File: config.mk
export PLATFORM = ihp-sg13g2
export DESIGN_NAME = mem_req_arbiter_flat
export DESIGN_NICKNAME = d
export VERILOG_FILES = /design/src/rtl/mem_req_arbiter_if.sv /design/src/rtl/mem_req_arbiter.sv /design/src/flat_wrapper.sv
export SDC_FILE = /design/constraint.sdc
export NUM_CORES = 1
export LEC_CHECK = 0
export BUFFER_PORTS_ARGS = -buffer_cell sg13g2_buf_2
export CORE_MARGIN = 20
export CORE_UTILIZATION = 45
export DETAILED_ROUTE_END_ITERATION = 6
export PLACE_DENSITY = 0.78
export SYNTH_ARGS = -nofsm -noshare
export SYNTH_HDL_FRONTEND = slang
export SYNTH_SLANG_ARGS = --single-unit
File: constraint.sdc
create_clock -name clk -period 1.7 [get_ports clk]
set_clock_uncertainty 0.15 [all_clocks]
set_input_delay 0.51 -clock clk [delete_from_list [all_inputs] [get_ports clk]]
set_output_delay 0.51 -clock clk [all_outputs]
set_load 0.02 [all_outputs]
File: src/rtl/mem_req_arbiter_if.sv
// Requester-side and mmu-side request/response bundles
// for the two-port memory request arbiter.
interface req_port_if #(
  parameter int MEM_W = 32
);
  logic               req;
  logic [31:0]        addr;
  logic               we;
  logic [MEM_W/8-1:0] be;
  logic [MEM_W-1:0]   wdata;
  logic               gnt;
  logic               rvalid;
  logic               err;
  logic [MEM_W-1:0]   rdata;

  modport master (
    output req, addr, we, be, wdata,
    input  gnt, rvalid, err, rdata
  );

  modport slave (
    input  req, addr, we, be, wdata,
    output gnt, rvalid, err, rdata
  );
endinterface

interface mmu_port_if #(
  parameter int MEM_W = 32
);
  logic               req;
  logic [31:0]        addr;
  logic               we;
  logic [MEM_W/8-1:0] be;
  logic [MEM_W-1:0]   wdata;
  logic               rvalid;
  logic               err;
  logic [MEM_W-1:0]   rdata;

  modport master (
    output req, addr, we, be, wdata,
    input  rvalid, err, rdata
  );

  modport slave (
    input  req, addr, we, be, wdata,
    output rvalid, err, rdata
  );
endinterface

File: src/rtl/mem_req_arbiter.sv
// Round-robin merge of scalar and vector memory ports onto
// the single mmu request port, one transaction in flight.
module mem_req_arbiter #(
  parameter int MEM_W          = 32,
  parameter int TIMEOUT_CYCLES = 1024
) (
  input  logic       clk,
  input  logic       rst,
  req_port_if.slave  p0,
  req_port_if.slave  p1,
  mmu_port_if.master mmu,
  output logic       busy_o,
  output logic       timeout_o
);

  localparam int BE_W = MEM_W / 8;
  localparam bit WD_EN = (TIMEOUT_CYCLES != 0);
  localparam int TW =
    WD_EN ? $clog2(TIMEOUT_CYCLES + 1) : 1;
  localparam logic [TW-1:0] T_LAST =
    TW'(WD_EN ? TIMEOUT_CYCLES - 1 : 0);

  typedef enum logic {
    S_IDLE,
    S_WAIT
  } state_e;

  typedef struct packed {
    logic [31:0]      addr;
    logic             we;
    logic [BE_W-1:0]  be;
    logic [MEM_W-1:0] wdata;
  } hold_t;

  state_e          state_q, state_d;
  logic            owner_q, owner_d;
  logic            last_q, last_d;
  logic [TW-1:0]   timer_q, timer_d;
  hold_t           hold_q, hold_d;

  logic in_wait;
  logic resp;
  logic fire;
  logic done;
  logic take;
  logic win;

  assign in_wait = (state_q == S_WAIT);
  assign resp    = mmu.rvalid | mmu.err;
  assign fire    = WD_EN && in_wait && !resp
                   && (timer_q == T_LAST);
  assign done    = in_wait & (resp | fire);
  // Gated by rst so grants stay low while reset is held.
  assign take    = (state_q == S_IDLE)
                   & (p0.req | p1.req) & rst;
  assign win     = (p0.req & p1.req) ? ~last_q : p1.req;

  always_comb begin
    state_d = state_q;
    owner_d = owner_q;
    last_d  = last_q;
    timer_d = timer_q;
    hold_d  = hold_q;
    if (take) begin
      state_d = S_WAIT;
      owner_d = win;
      last_d  = win;
      timer_d = '0;
      if (win) begin
        hold_d = '{p1.addr, p1.we, p1.be, p1.wdata};
      end else begin
        hold_d = '{p0.addr, p0.we, p0.be, p0.wdata};
      end
    end else if (done) begin
      state_d = S_IDLE;
    end else if (in_wait && timer_q != '1) begin
      timer_d = timer_q + 1'b1;
    end
  end

  always_ff @(posedge clk or negedge rst) begin
    if (!rst) begin
      state_q <= S_IDLE;
      owner_q <= 1'b0;
      last_q  <= 1'b1;
      timer_q <= '0;
      hold_q  <= '0;
    end else begin
      state_q <= state_d;
      owner_q <= owner_d;
      last_q  <= last_d;
      timer_q <= timer_d;
      hold_q  <= hold_d;
    end
  end

  assign p0.gnt = take & ~win;
  assign p1.gnt = take & win;

  assign p0.rvalid = in_wait & ~owner_q & mmu.rvalid;
  assign p1.rvalid = in_wait & owner_q & mmu.rvalid;

  assign p0.err = in_wait & ~owner_q & (mmu.err | fire);
  assign p1.err = in_wait & owner_q & (mmu.err | fire);

  assign p0.rdata = (in_wait & ~owner_q & resp)
                    ? mmu.rdata : '0;
  assign p1.rdata = (in_wait & owner_q & resp)
                    ? mmu.rdata : '0;

  assign mmu.req   = in_wait;
  assign mmu.addr  = in_wait ? hold_q.addr : '0;
  assign mmu.we    = in_wait & hold_q.we;
  assign mmu.be    = in_wait ? hold_q.be : '0;
  assign mmu.wdata = in_wait ? hold_q.wdata : '0;

  assign busy_o    = in_wait;
  assign timeout_o = fire;

endmodule

File: src/flat_wrapper.sv
// flat-port wrapper written by rule: the top's interface ports become plain ports
module mem_req_arbiter_flat 
#(
  parameter int MEM_W          = 32,
  parameter int TIMEOUT_CYCLES = 1024
)
  (clk, rst, busy_o, timeout_o, p0_req, p0_addr, p0_we, p0_be, p0_wdata, p0_gnt, p0_rvalid, p0_err, p0_rdata, p1_req, p1_addr, p1_we, p1_be, p1_wdata, p1_gnt, p1_rvalid, p1_err, p1_rdata, mmu_req, mmu_addr, mmu_we, mmu_be, mmu_wdata, mmu_rvalid, mmu_err, mmu_rdata);
  req_port_if #(.MEM_W(MEM_W)) p0_i ();
  req_port_if #(.MEM_W(MEM_W)) p1_i ();
  mmu_port_if #(.MEM_W(MEM_W)) mmu_i ();
  input  logic clk;
  input  logic rst;
  output logic busy_o;
  output logic timeout_o;
  input wire logic [$bits(p0_i.req)-1:0] p0_req;
  input wire logic [$bits(p0_i.addr)-1:0] p0_addr;
  input wire logic [$bits(p0_i.we)-1:0] p0_we;
  input wire logic [$bits(p0_i.be)-1:0] p0_be;
  input wire logic [$bits(p0_i.wdata)-1:0] p0_wdata;
  output wire logic [$bits(p0_i.gnt)-1:0] p0_gnt;
  output wire logic [$bits(p0_i.rvalid)-1:0] p0_rvalid;
  output wire logic [$bits(p0_i.err)-1:0] p0_err;
  output wire logic [$bits(p0_i.rdata)-1:0] p0_rdata;
  input wire logic [$bits(p1_i.req)-1:0] p1_req;
  input wire logic [$bits(p1_i.addr)-1:0] p1_addr;
  input wire logic [$bits(p1_i.we)-1:0] p1_we;
  input wire logic [$bits(p1_i.be)-1:0] p1_be;
  input wire logic [$bits(p1_i.wdata)-1:0] p1_wdata;
  output wire logic [$bits(p1_i.gnt)-1:0] p1_gnt;
  output wire logic [$bits(p1_i.rvalid)-1:0] p1_rvalid;
  output wire logic [$bits(p1_i.err)-1:0] p1_err;
  output wire logic [$bits(p1_i.rdata)-1:0] p1_rdata;
  output wire logic [$bits(mmu_i.req)-1:0] mmu_req;
  output wire logic [$bits(mmu_i.addr)-1:0] mmu_addr;
  output wire logic [$bits(mmu_i.we)-1:0] mmu_we;
  output wire logic [$bits(mmu_i.be)-1:0] mmu_be;
  output wire logic [$bits(mmu_i.wdata)-1:0] mmu_wdata;
  input wire logic [$bits(mmu_i.rvalid)-1:0] mmu_rvalid;
  input wire logic [$bits(mmu_i.err)-1:0] mmu_err;
  input wire logic [$bits(mmu_i.rdata)-1:0] mmu_rdata;
  assign p0_i.req = p0_req;
  assign p0_i.addr = p0_addr;
  assign p0_i.we = p0_we;
  assign p0_i.be = p0_be;
  assign p0_i.wdata = p0_wdata;
  assign p0_gnt = p0_i.gnt;
  assign p0_rvalid = p0_i.rvalid;
  assign p0_err = p0_i.err;
  assign p0_rdata = p0_i.rdata;
  assign p1_i.req = p1_req;
  assign p1_i.addr = p1_addr;
  assign p1_i.we = p1_we;
  assign p1_i.be = p1_be;
  assign p1_i.wdata = p1_wdata;
  assign p1_gnt = p1_i.gnt;
  assign p1_rvalid = p1_i.rvalid;
  assign p1_err = p1_i.err;
  assign p1_rdata = p1_i.rdata;
  assign mmu_req = mmu_i.req;
  assign mmu_addr = mmu_i.addr;
  assign mmu_we = mmu_i.we;
  assign mmu_be = mmu_i.be;
  assign mmu_wdata = mmu_i.wdata;
  assign mmu_i.rvalid = mmu_rvalid;
  assign mmu_i.err = mmu_err;
  assign mmu_i.rdata = mmu_rdata;
  mem_req_arbiter #(.MEM_W(MEM_W), .TIMEOUT_CYCLES(TIMEOUT_CYCLES)) u_core (.clk(clk), .rst(rst), .p0(p0_i), .p1(p1_i), .mmu(mmu_i), .busy_o(busy_o), .timeout_o(timeout_o));
endmodule
==> run_results.csv, run 1 <==
group,metric,value,unit
run_status,status,"finished, violations left",
run_status,violations,"max-fanout violations, negative setup slack",
yosys,synth_commonest_cells,"nand2_1, and2_1, dfrbpq_1",
timing,rsz0062_at_grt,"yes",
timing,drv_fanout,1,
yosys,synth_nets,721,
yosys,yosys_most_used_dff,"dfrbpq_1",
yosys,synth.area.mux_share,0.659,%
clocking,cts_tree,"built",
clocking,h-tree-depth,4,
global_route,antenna_found_initial,0,
timing,slew_viol_final,0,
detailed_routing,vias,5764,
yosys,synth_top_area_share,49.2,%
layout,finish.instance_area,0.0146,mm²
setup_path,crit_type,"flop to primary output",
setup_path,end_kind,"primary output",
detailed_routing,antenna_left,0,
detailed_routing,firstDrtPassIters,5,
timing,max_freq,0.531,GHz
global_route,grt_start_max_net_pins,17,
yosys,avgSynthCellArea,15.2,µm²
detailed_routing,metal3_wirelength,13600,µm
yosys,synthCells,545,
detailed_routing,viasPerCell,5.95,
yosys,netlist_area,0.00826,mm²
power,power.density,431,mW/mm²
floorplanning,core.rowCount,35,
clocking,clk_pin_slew_worst_paths,0.04,ns
place,gp_congestion,0.641,
detailed_routing,metal4_length,2490,µm
floorplanning,io_pins,318,
setup_path,crit_fanout,8,
run,cap_violations,0,
clocking,cts_made_buffers,17,
floorplanning,nWellTaps,0,
layout,final_util,81.7,%
detailed_routing,wirelength,32900,µm
timing,final.setup.tns,-7.92,ns
floorplanning,coreArea,0.0178,mm²
timing,worst_slew_pin_slew,0.257,ns
timing,hold_viol,0,
yosys,synthSimpleGateAreaFrac,32.7,%
timing,fin_crit,1.88,ns
power,ir_drop,8.15,mV
yosys,synth_comb_area_leader,"simple AND/OR/NAND/NOR gates",
timing,setup_viol,97,
floorplanning,die_h,175,µm
place,io_buffers,317,
timing,min_period_over_period,111,%
yosys,yosys_warnings,1,
yosys,yosysSeqAreaShare,49.2,%
yosys,synth_area_leaders,"dfrbpq_1, and2_1, nand2_1",
global_route,grt_pass1_vias,5613,
global_route,grt_pass1_wl,43200,µm
clocking,cts_hold_buf,0,
layout,areaGrowthSynthToFinish,76.5,%
floorplanning,start_util,46.3,%
layout,drive_gt1_share,45.9,%
clocking,cts.sinks,83,
yosys,synth_xor_area_share,0,%
global_route,grt_use_total,12.7,%
min_path,hp-class,"flop to flop",
detailed_routing,drt_iter0_markers,345,
clocking,clock_path_buffers,2,
place,dpl.hpwl,22100,µm
clocking,cts-root-buf,"buf_4",
setup_path,cp.arrival,1.22,ns
yosys,synth_compound_area_share,11.0,%
floorplanning,die_area,0.0308,mm²
global_route,grt-ovfl-total,0,
detailed_routing,metal2Wirelength,16800,µm
yosys,yosysMostFrequentCell,"nand2_1",
place,place_area,0.0114,mm²
timing,slew_headroom,89.7,%
setup_path,startpoint_type,"flop",
clocking,clk_latency,0.33,ns
yosys,ys_seq_elements,83,
setup_path,required,1.04,ns
layout,nNetsFinal,1133,
power,leakage,0.404,µW
yosys,yosysTopAreaCell,"dfrbpq_1",
layout,diodes,0,
yosys,synth_cell_type_count,29,
detailed_routing,drc,0,
timing,fin_ws,-0.183,ns
floorplanning,dieWidth,175,µm
detailed_routing,wl_per_cell,34.0,µm
==> metrics by stage <==
stage	instances	power [µW]	hold slack, ns	setup WS (ns)
floorplan	545	3850	0.109	0.0387
global placement	906	4370	0.117	-0.0836
detailed placement	906	4410	0.122	-0.131
CTS	967	5900	0.131	-0.0905
global route	968	6490	0.146	-0.240
finish	968	6280	0.128	-0.183
==> worst max-delay path, cell delays in order (launching register included) <==
cell and delay (ns):
dfrbpq_2 0.22, nand2b_1 0.12, nor2_2 0.14, buf_8 0.12, buf_16 0.07, and2_1 0.12
buf_8 0.10
==> where the power goes <==
part | total (µW) | switching, µW | internal [µW]
logic | 1720 | 775 | 943
registers | 3280 | 139 | 3140
clock network | 1290 | 555 | 732
==> layer usage <==
layer / part of all wire [%] / track usage [%] / vias up
Metal5: 0.021 / 0 / -
Metal4: 7.6 / 1.18 / 6
Metal3: 41 / 19.1 / 300
Metal2: 51 / 32.0 / 2751
Metal1: - / - / 2707
==> cell families (layout without fill, tap and decap cells) <==
kind of cell           count (synthesis)  after routing
muxes                                  3              3
DFF                                   83             83
buffers and inverters                 54            477
AOI/OAI and AO/OA                     85             85
and+or+nand+nor                      320            320
==> cell usage in the layout (no fill, tap or decap), types with 3 or more instances in the layout <==
master,netlist,final
nand2_1,143,141
and2_2,0,40
a21o_1,3,3
buf_4,11,5
nand2b_1,3,3
o21ai_1,10,10
and2_1,139,99
buf_1,7,76
and4_1,3,3
a22oi_1,69,69
nand3_1,3,3
buf_2,25,225
inv_1,9,22
nand2_2,1,3
dfrbpq_2,0,9
buf_16,0,19
mux2_1,3,3
dfrbpq_1,83,74
nor2_2,3,6
buf_8,2,130
nor3_1,4,3
nand4_1,3,3
==> area by class of cell <==
type                    instances  area, µm²
inverters                       9       49.0
repair buffers                438       6200
flip-flops and latches         83       4080
clock buffers                  17        392
fillers                       622       3270
clock inverters                13       70.8
multi-input cells             408       3780
==> worst paths after layout <==
check,to,slack (ns),from,depth (start not counted)
worst max-delay path,p0_rdata[5],-0.18,u_core.busy_o$_DFFE_PN0P_,6
worst min-delay path,u_core.hold_q[47]$_DFFE_PN0P_,0.13,u_core.hold_q[47]$_DFFE_PN0P_,2
worst max register to register,u_core.hold_q[14]$_DFFE_PN0P_,0.17,u_core.busy_o$_DFFE_PN0P_,10
worst min register to register,u_core.hold_q[47]$_DFFE_PN0P_,0.13,u_core.hold_q[47]$_DFFE_PN0P_,2
max in group asynchronous,u_core.hold_q[51]$_DFFE_PN0P_,0.25,rst,5
min in group asynchronous,u_core.hold_q[42]$_DFFE_PN0P_,0.40,rst,2
==> registers in the layout, summed over array words and instances, names as in the netlist <==
signal,count
u_core.owner_q,1
u_core.last_q,1
u_core.timer_q,11
u_core.busy_o,1
u_core.hold_q,69
==> timing repair <==
item                                   in CTS  in global routing
setup endpoints to repair                 131                139
endpoints found under the hold margin       0                  0
setup buffers                              31                 12
pin swaps                                  65                 13
resized for setup                         117                115
No activity file was read; power rests on OpenSTA's default activity.
==> inputs of run 2 (changes only) <==
==> constraint.sdc (replaced) <==
create_clock -name clk -period 1.7 [get_ports clk]
set_clock_uncertainty 0.15 [all_clocks]
set_input_delay 0.085 -clock clk [delete_from_list [all_inputs] [get_ports clk]]
set_output_delay 0.085 -clock clk [all_outputs]
set_load 0.02 [all_outputs]
==> run 2 against run 1 <==
The run ends with max-fanout violations unresolved. First-iteration DRC count rose by 42%. Maximum frequency rose by 15%. Critical path depth rose by 2. Sequential power barely moved. Final cell count rose by 11%. Via count rose by 11%. Non-clock buffer count rose by 105. Register-to-register slack got worse by 0.11 ns. Count of clock-buffer cells in the layout did not move. Setup slack improved by 0.24 ns. Utilization fell by 2.7 points. Highest routed layer is now Metal4. Worst hold slack got worse by 0.11 ns.
==> run_results.csv, run 2 (same netlist as run 1, synthesis figures left out) <==
group,metric,value,unit
run_status,status,"finished, violations left",
run_status,violations,"max-fanout violations",
place,place_ws,0.275,ns
detailed_routing,drc,0,
setup_path,crit_fanout,8,
layout,final_common_cell,"buf_2",
detailed_routing,firstDrtPassIters,4,
timing,hold_viol,0,
global_route,grt-ovfl-total,0,
power,ir_drop,5.74,mV
clocking,h-tree-depth,4,
clocking,clock_path_buffers,2,
setup_path,required,1.76,ns
layout,final_util,79.0,%
clocking,clk_latency,0.33,ns
layout,top_register,"u_core.hold_q",
floorplanning,die_h,175,µm
power,power,5960,µW
detailed_routing,wl_per_cell,31.4,µm
detailed_routing,viasPerCell,5.95,
place,dpl.hpwl,21900,µm
timing,max_freq,0.609,GHz
layout,most-common-layout-cells,"buf_2, nand2_1, dlygate4sd3_1",
clocking,cts-root-buf,"buf_4",
floorplanning,coreArea,0.0178,mm²
place,gp_congestion,0.636,
power,power.density,423,mW/mm²
floorplanning,core.rowCount,35,
timing,min_period_over_period,96.6,%
clocking,clk_pin_slew_worst_paths,0.04,ns
timing,drv_fanout,1,
layout,reg_top3,"u_core.hold_q (69), u_core.timer_q (11)",
layout,diodes,0,
timing,fin_ws,0.0580,ns
timing,slew_headroom,89.8,%
detailed_routing,antenna_left,0,
timing,fin_crit,1.64,ns
detailed_routing,vias,6379,
global_route,grt_pass1_vias,6020,
global_route,grt_start_max_net_pins,17,
setup_path,end_kind,"flop",
floorplanning,dieWidth,175,µm
timing,worst_slew_pin_slew,0.256,ns
global_route,grt_use_total,14.1,%
layout,largest_reg_flops,69,
layout,areaGrowthSynthToFinish,70.6,%
power,leakage,0.393,µW
timing,final.setup.tns,0,ns
floorplanning,start_util,46.3,%
layout,n_fill_cell,649,
setup_path,cp.arrival,1.70,ns
layout,drive_gt1_share,33.1,%
global_route,antenna_found_initial,0,
clocking,cts.sinks,83,
layout,nNetsFinal,1238,
setup_path,crit_type,"flop to flop",
setup_path,startpoint_type,"flop",
detailed_routing,wirelength,33700,µm
run,cap_violations,0,
min_path,hp-class,"input port to flop",
global_route,grt_pass1_wl,47900,µm
floorplanning,nWellTaps,0,
place,io_buffers,317,
floorplanning,die_area,0.0308,mm²
detailed_routing,drt_iter0_markers,490,
clocking,cts_made_buffers,17,
floorplanning,io_pins,318,
clocking,cts_tree,"built",
timing,slew_viol_final,0,
timing,setup_viol,0,
[run 2: changes by cell type in the layout (fill, tap and decap cells not counted), sizes merged]
cell,before,now
dlygate4sd3,0,141
buf,455,419
[run 2: per-stage QoR]
step,cell area [µm²],cells,hold slack [ns]
floorplan,8260,545,0.0320
global placement,11200,895,0.119
detailed placement,11200,895,0.121
CTS,14000,1066,0.0117
global route,14100,1073,0.0193
finish,14100,1073,0.0148
[run 2: layer usage]
metal,GRT usage (%),vias to the layer above,wire [µm]
Metal5,0,-,0
Metal4,2.16,0,3560
Metal3,19.5,438,13700
Metal2,37.1,3028,16500
Metal1,-,2913,-
[run 2: path summary, 6_finish.rpt]
kind | from | endpoint | slack, ns | cells past startpoint
worst min register to register | u_core.hold_q[8]$_DFFE_PN0P_ | u_core.hold_q[8]$_DFFE_PN0P_ | 0.13 | 2
worst max register to register | u_core.busy_o$_DFFE_PN0P_ | u_core.hold_q[67]$_DFFE_PN0P_ | 0.06 | 8
min in group asynchronous | rst | u_core.busy_o$_DFFE_PN0P_ | 0.10 | 2
worst min-delay path | p1_req | u_core.hold_q[61]$_DFFE_PN0P_ | 0.01 | 5
max in group asynchronous | rst | u_core.hold_q[56]$_DFFE_PN0P_ | 0.25 | 6
worst max-delay path | u_core.busy_o$_DFFE_PN0P_ | u_core.hold_q[67]$_DFFE_PN0P_ | 0.06 | 8
[run 2: power breakdown]
part           internal (µW)  switching (µW)
clock                    732             557
sequential              3130             137
combinational            680             716
[run 2: final cells by class]
| cell class | instances | area [µm²] | share of cell area (%) |
|---|---|---|---|
| clock buffer | 17 | 392 | 2.78 |
| sequential | 83 | 4070 | 28.9 |
| timing repair buffer | 543 | 5840 | 41.5 |
| multi-input combinational | 408 | 3670 | 26.0 |
| clock inverter | 13 | 70.8 | 0.502 |
| inverter | 9 | 49.0 | 0.348 |
[run 2: timing repair]
action | in CTS | in global routing
hold buffers | 141 | 0
endpoints found under the setup margin | 8 | 40
setup buffers | 0 | 7
pin swaps | 0 | 3
gates resized for setup | 1 | 12
endpoints found under the hold margin | 79 | 0
[run 2: critical path, stage by stage (launching register included)]
cell and delay, ns:
dfrbpq_1 0.22, buf_1 0.12, nand3b_1 0.14, a21oi_2 0.09, buf_8 0.10, buf_4 0.12, a22oi_1 0.09, dlygate4sd3_1 0.43
nand2_1 0.06
==> inputs of run 3 (changes only) <==
--- a/config.mk
+++ b/config.mk
@@ -11,3 +11,3 @@
 export DETAILED_ROUTE_END_ITERATION = 6
-export PLACE_DENSITY = 0.78
+export PLACE_DENSITY = 0.83
 export SYNTH_ARGS = -nofsm -noshare
==> constraint.sdc (replaced) <==
create_clock -name clk -period 1.7 [get_ports clk]
set_clock_uncertainty 0.15 [all_clocks]
set_input_delay 0.34 -clock clk [delete_from_list [all_inputs] [get_ports clk]]
set_output_delay 0.34 -clock clk [all_outputs]
set_load 0.02 [all_outputs]
==> run 3 against run 2 <==
The flow still finishes with violations (max-fanout violations). Final cell count decreased by 12%. Worst hold slack better by 0.036 ns. Utilization shrank 11 points. Combinational power down 17%. Setup slack lost 0.0062 ns.
==> run_results.csv, run 3 (same netlist as run 1, synthesis figures left out) <==
group,metric,value,unit
timing,slew_viol_final,0,
timing,fin_ws,0.0518,ns
global_route,grt_pass1_vias,5154,
timing,rsz0062_at_grt,"yes",
layout,final_common_cell,"buf_2",
detailed_routing,wirelength,26400,µm
layout,areaGrowthSynthToFinish,46.8,%
setup_path,end_kind,"primary output",
setup_path,startpoint_type,"flop",
global_route,grt_use_total,11.0,%
clocking,cts_tree,"built",
run_status,violations,"max-fanout violations",
power,p_seq_share,57.4,%
place,io_buffers,317,
layout,largest_reg_flops,69,
global_route,grt_start_max_net_pins,17,
timing,drv_fanout,1,
power,switching_share,22.5,%
layout,n_fill_cell,882,
global_route,antenna_found_initial,0,
run,cap_violations,0,
clocking,h-tree-depth,4,
floorplanning,dieWidth,175,µm
setup_path,crit_fanout,4,
power,switchingPower,1280,µW
layout,reg_top3,"u_core.hold_q (69), u_core.timer_q (11)",
timing,min_period_over_period,97.0,%
global_route,grt-ovfl-total,0,
setup_path,required,1.21,ns
detailed_routing,firstDrtPassIters,4,
min_path,hp-class,"input port to flop",
timing,hold_viol,0,
clocking,clk_latency,0.33,ns
floorplanning,nWellTaps,0,
timing,setup_viol,0,
power,power.density,469,mW/mm²
layout,top_register,"u_core.hold_q",
detailed_routing,wl_per_cell,27.8,µm
run_status,status,"finished, violations left",
power,combPwrFrac,20.5,%
detailed_routing,metal2Wirelength,13700,µm
layout,drive_gt1_share,40.3,%
timing,max_freq,0.607,GHz
layout,diodes,0,
place,dpl.hpwl,22200,µm
timing,worst_slew_pin_slew,0.234,ns
power,leakage,0.453,µW
timing,slew_headroom,90.7,%
power,internal_power,4400,µW
clocking,cts_made_buffers,17,
detailed_routing,viasPerCell,5.50,
floorplanning,coreArea,0.0178,mm²
floorplanning,die_area,0.0308,mm²
clocking,cts-root-buf,"buf_4",
floorplanning,io_pins,318,
clocking,cts.sinks,83,
floorplanning,start_util,46.3,%
detailed_routing,drc,0,
power,ir_drop,5.89,mV
clocking,clock_path_buffers,2,
setup_path,crit_type,"flop to primary output",
layout,nNetsFinal,1112,
detailed_routing,metal3_wirelength,12000,µm
place,place_ws,0.108,ns
clocking,clk_pin_slew_worst_paths,0.03,ns
floorplanning,die_h,175,µm
detailed_routing,metal4_length,682,µm
floorplanning,core.rowCount,35,
layout,most-common-layout-cells,"buf_2, nand2_1, and2_1",
place,gp_congestion,0.640,
power,pwr-share-clk,22.1,%
layout,finish.instance_area,0.0121,mm²
detailed_routing,antenna_left,0,
global_route,grt_pass1_wl,38200,µm
setup_path,cp.arrival,1.16,ns
detailed_routing,drt_iter0_markers,283,
place,place_area,0.0113,mm²
clocking,cts_hold_buf,0,
detailed_routing,vias,5211,
timing,fin_crit,1.65,ns
-- run 3: cell count changes in the layout (fill, tap and decap cells not counted), sizes merged --
cell         before  now
buf             419  434
dlygate4sd3     141    0
-- run 3: path summary, 6_finish.rpt --
check                           slack, ns  depth (start not counted)                             to                           from
worst min register to register       0.13                          2  u_core.hold_q[10]$_DFFE_PN0P_  u_core.hold_q[10]$_DFFE_PN0P_
worst min-delay path                 0.05                          3  u_core.hold_q[59]$_DFFE_PN0P_                    p1_addr[22]
min in group asynchronous            0.26                          2  u_core.hold_q[44]$_DFFE_PN0P_                            rst
max in group asynchronous            0.61                          4  u_core.hold_q[15]$_DFFE_PN0P_                            rst
worst max register to register       0.29                          7  u_core.hold_q[31]$_DFFE_PN0P_      u_core.busy_o$_DFFE_PN0P_
worst max-delay path                 0.05                          5                         p0_err  u_core.timer_q[1]$_DFFE_PN0P_
-- run 3: power by group through the flow --
stage                     Clock, µW  Combinational [µW]  Sequential (µW)
after floorplan                   0                 610             3240
after global placement            0                1070             3270
after detailed placement          0                1110             3280
after CTS                      1270                1120             3260
after global routing           1340                1270             3290
final                          1260                1160             3260
-- run 3: cell type report --
class / count / area, µm² / share of cell area [%]
Inverter: 9 / 49.0 / 0.404
Multi-Input combinational cell: 408 / 3690 / 30.4
Timing Repair Buffer: 417 / 3850 / 31.7
Sequential cell: 83 / 4080 / 33.6
Clock inverter: 13 / 70.8 / 0.584
Clock buffer: 17 / 392 / 3.23
-- run 3: per-layer routing --
metal | up-vias | track usage (%) | part of all wire (%)
Metal5 | - | 0 | 0
Metal2 | 2431 | 27.6 | 52
Metal1 | 2661 | - | -
Metal3 | 119 | 17.6 | 45
Metal4 | 0 | 0.0147 | 2.6
-- run 3: worst max-delay path, stage by stage, from the launching register on --
cell,delay [ns]
dfrbpq_2,0.20
and3_2,0.17
and4_1,0.20
a21oi_2,0.08
nor2_1,0.07
buf_2,0.12
-- run 3: what timing repair did --
action | CTS | global route
resized for setup | 16 | 34
endpoints found under the setup margin | 94 | 90
hold endpoints to repair | 0 | 0
setup buffers | 9 | 11
pin swaps | 4 | 9
-- run 3: metrics by stage --
stage               setup TNS (ns)  cells  hold slack (ns)  util (%)  power [µW]
floorplan                        0    545            0.109         -        3850
global placement                 0    898            0.118      63.2        4340
detailed placement               0    898            0.122      63.2        4390
CTS                      -0.000367    937           0.0367      66.4        5650
global route                -0.191    947           0.0267      67.9        5900
finish                           0    947           0.0509      67.9        5680
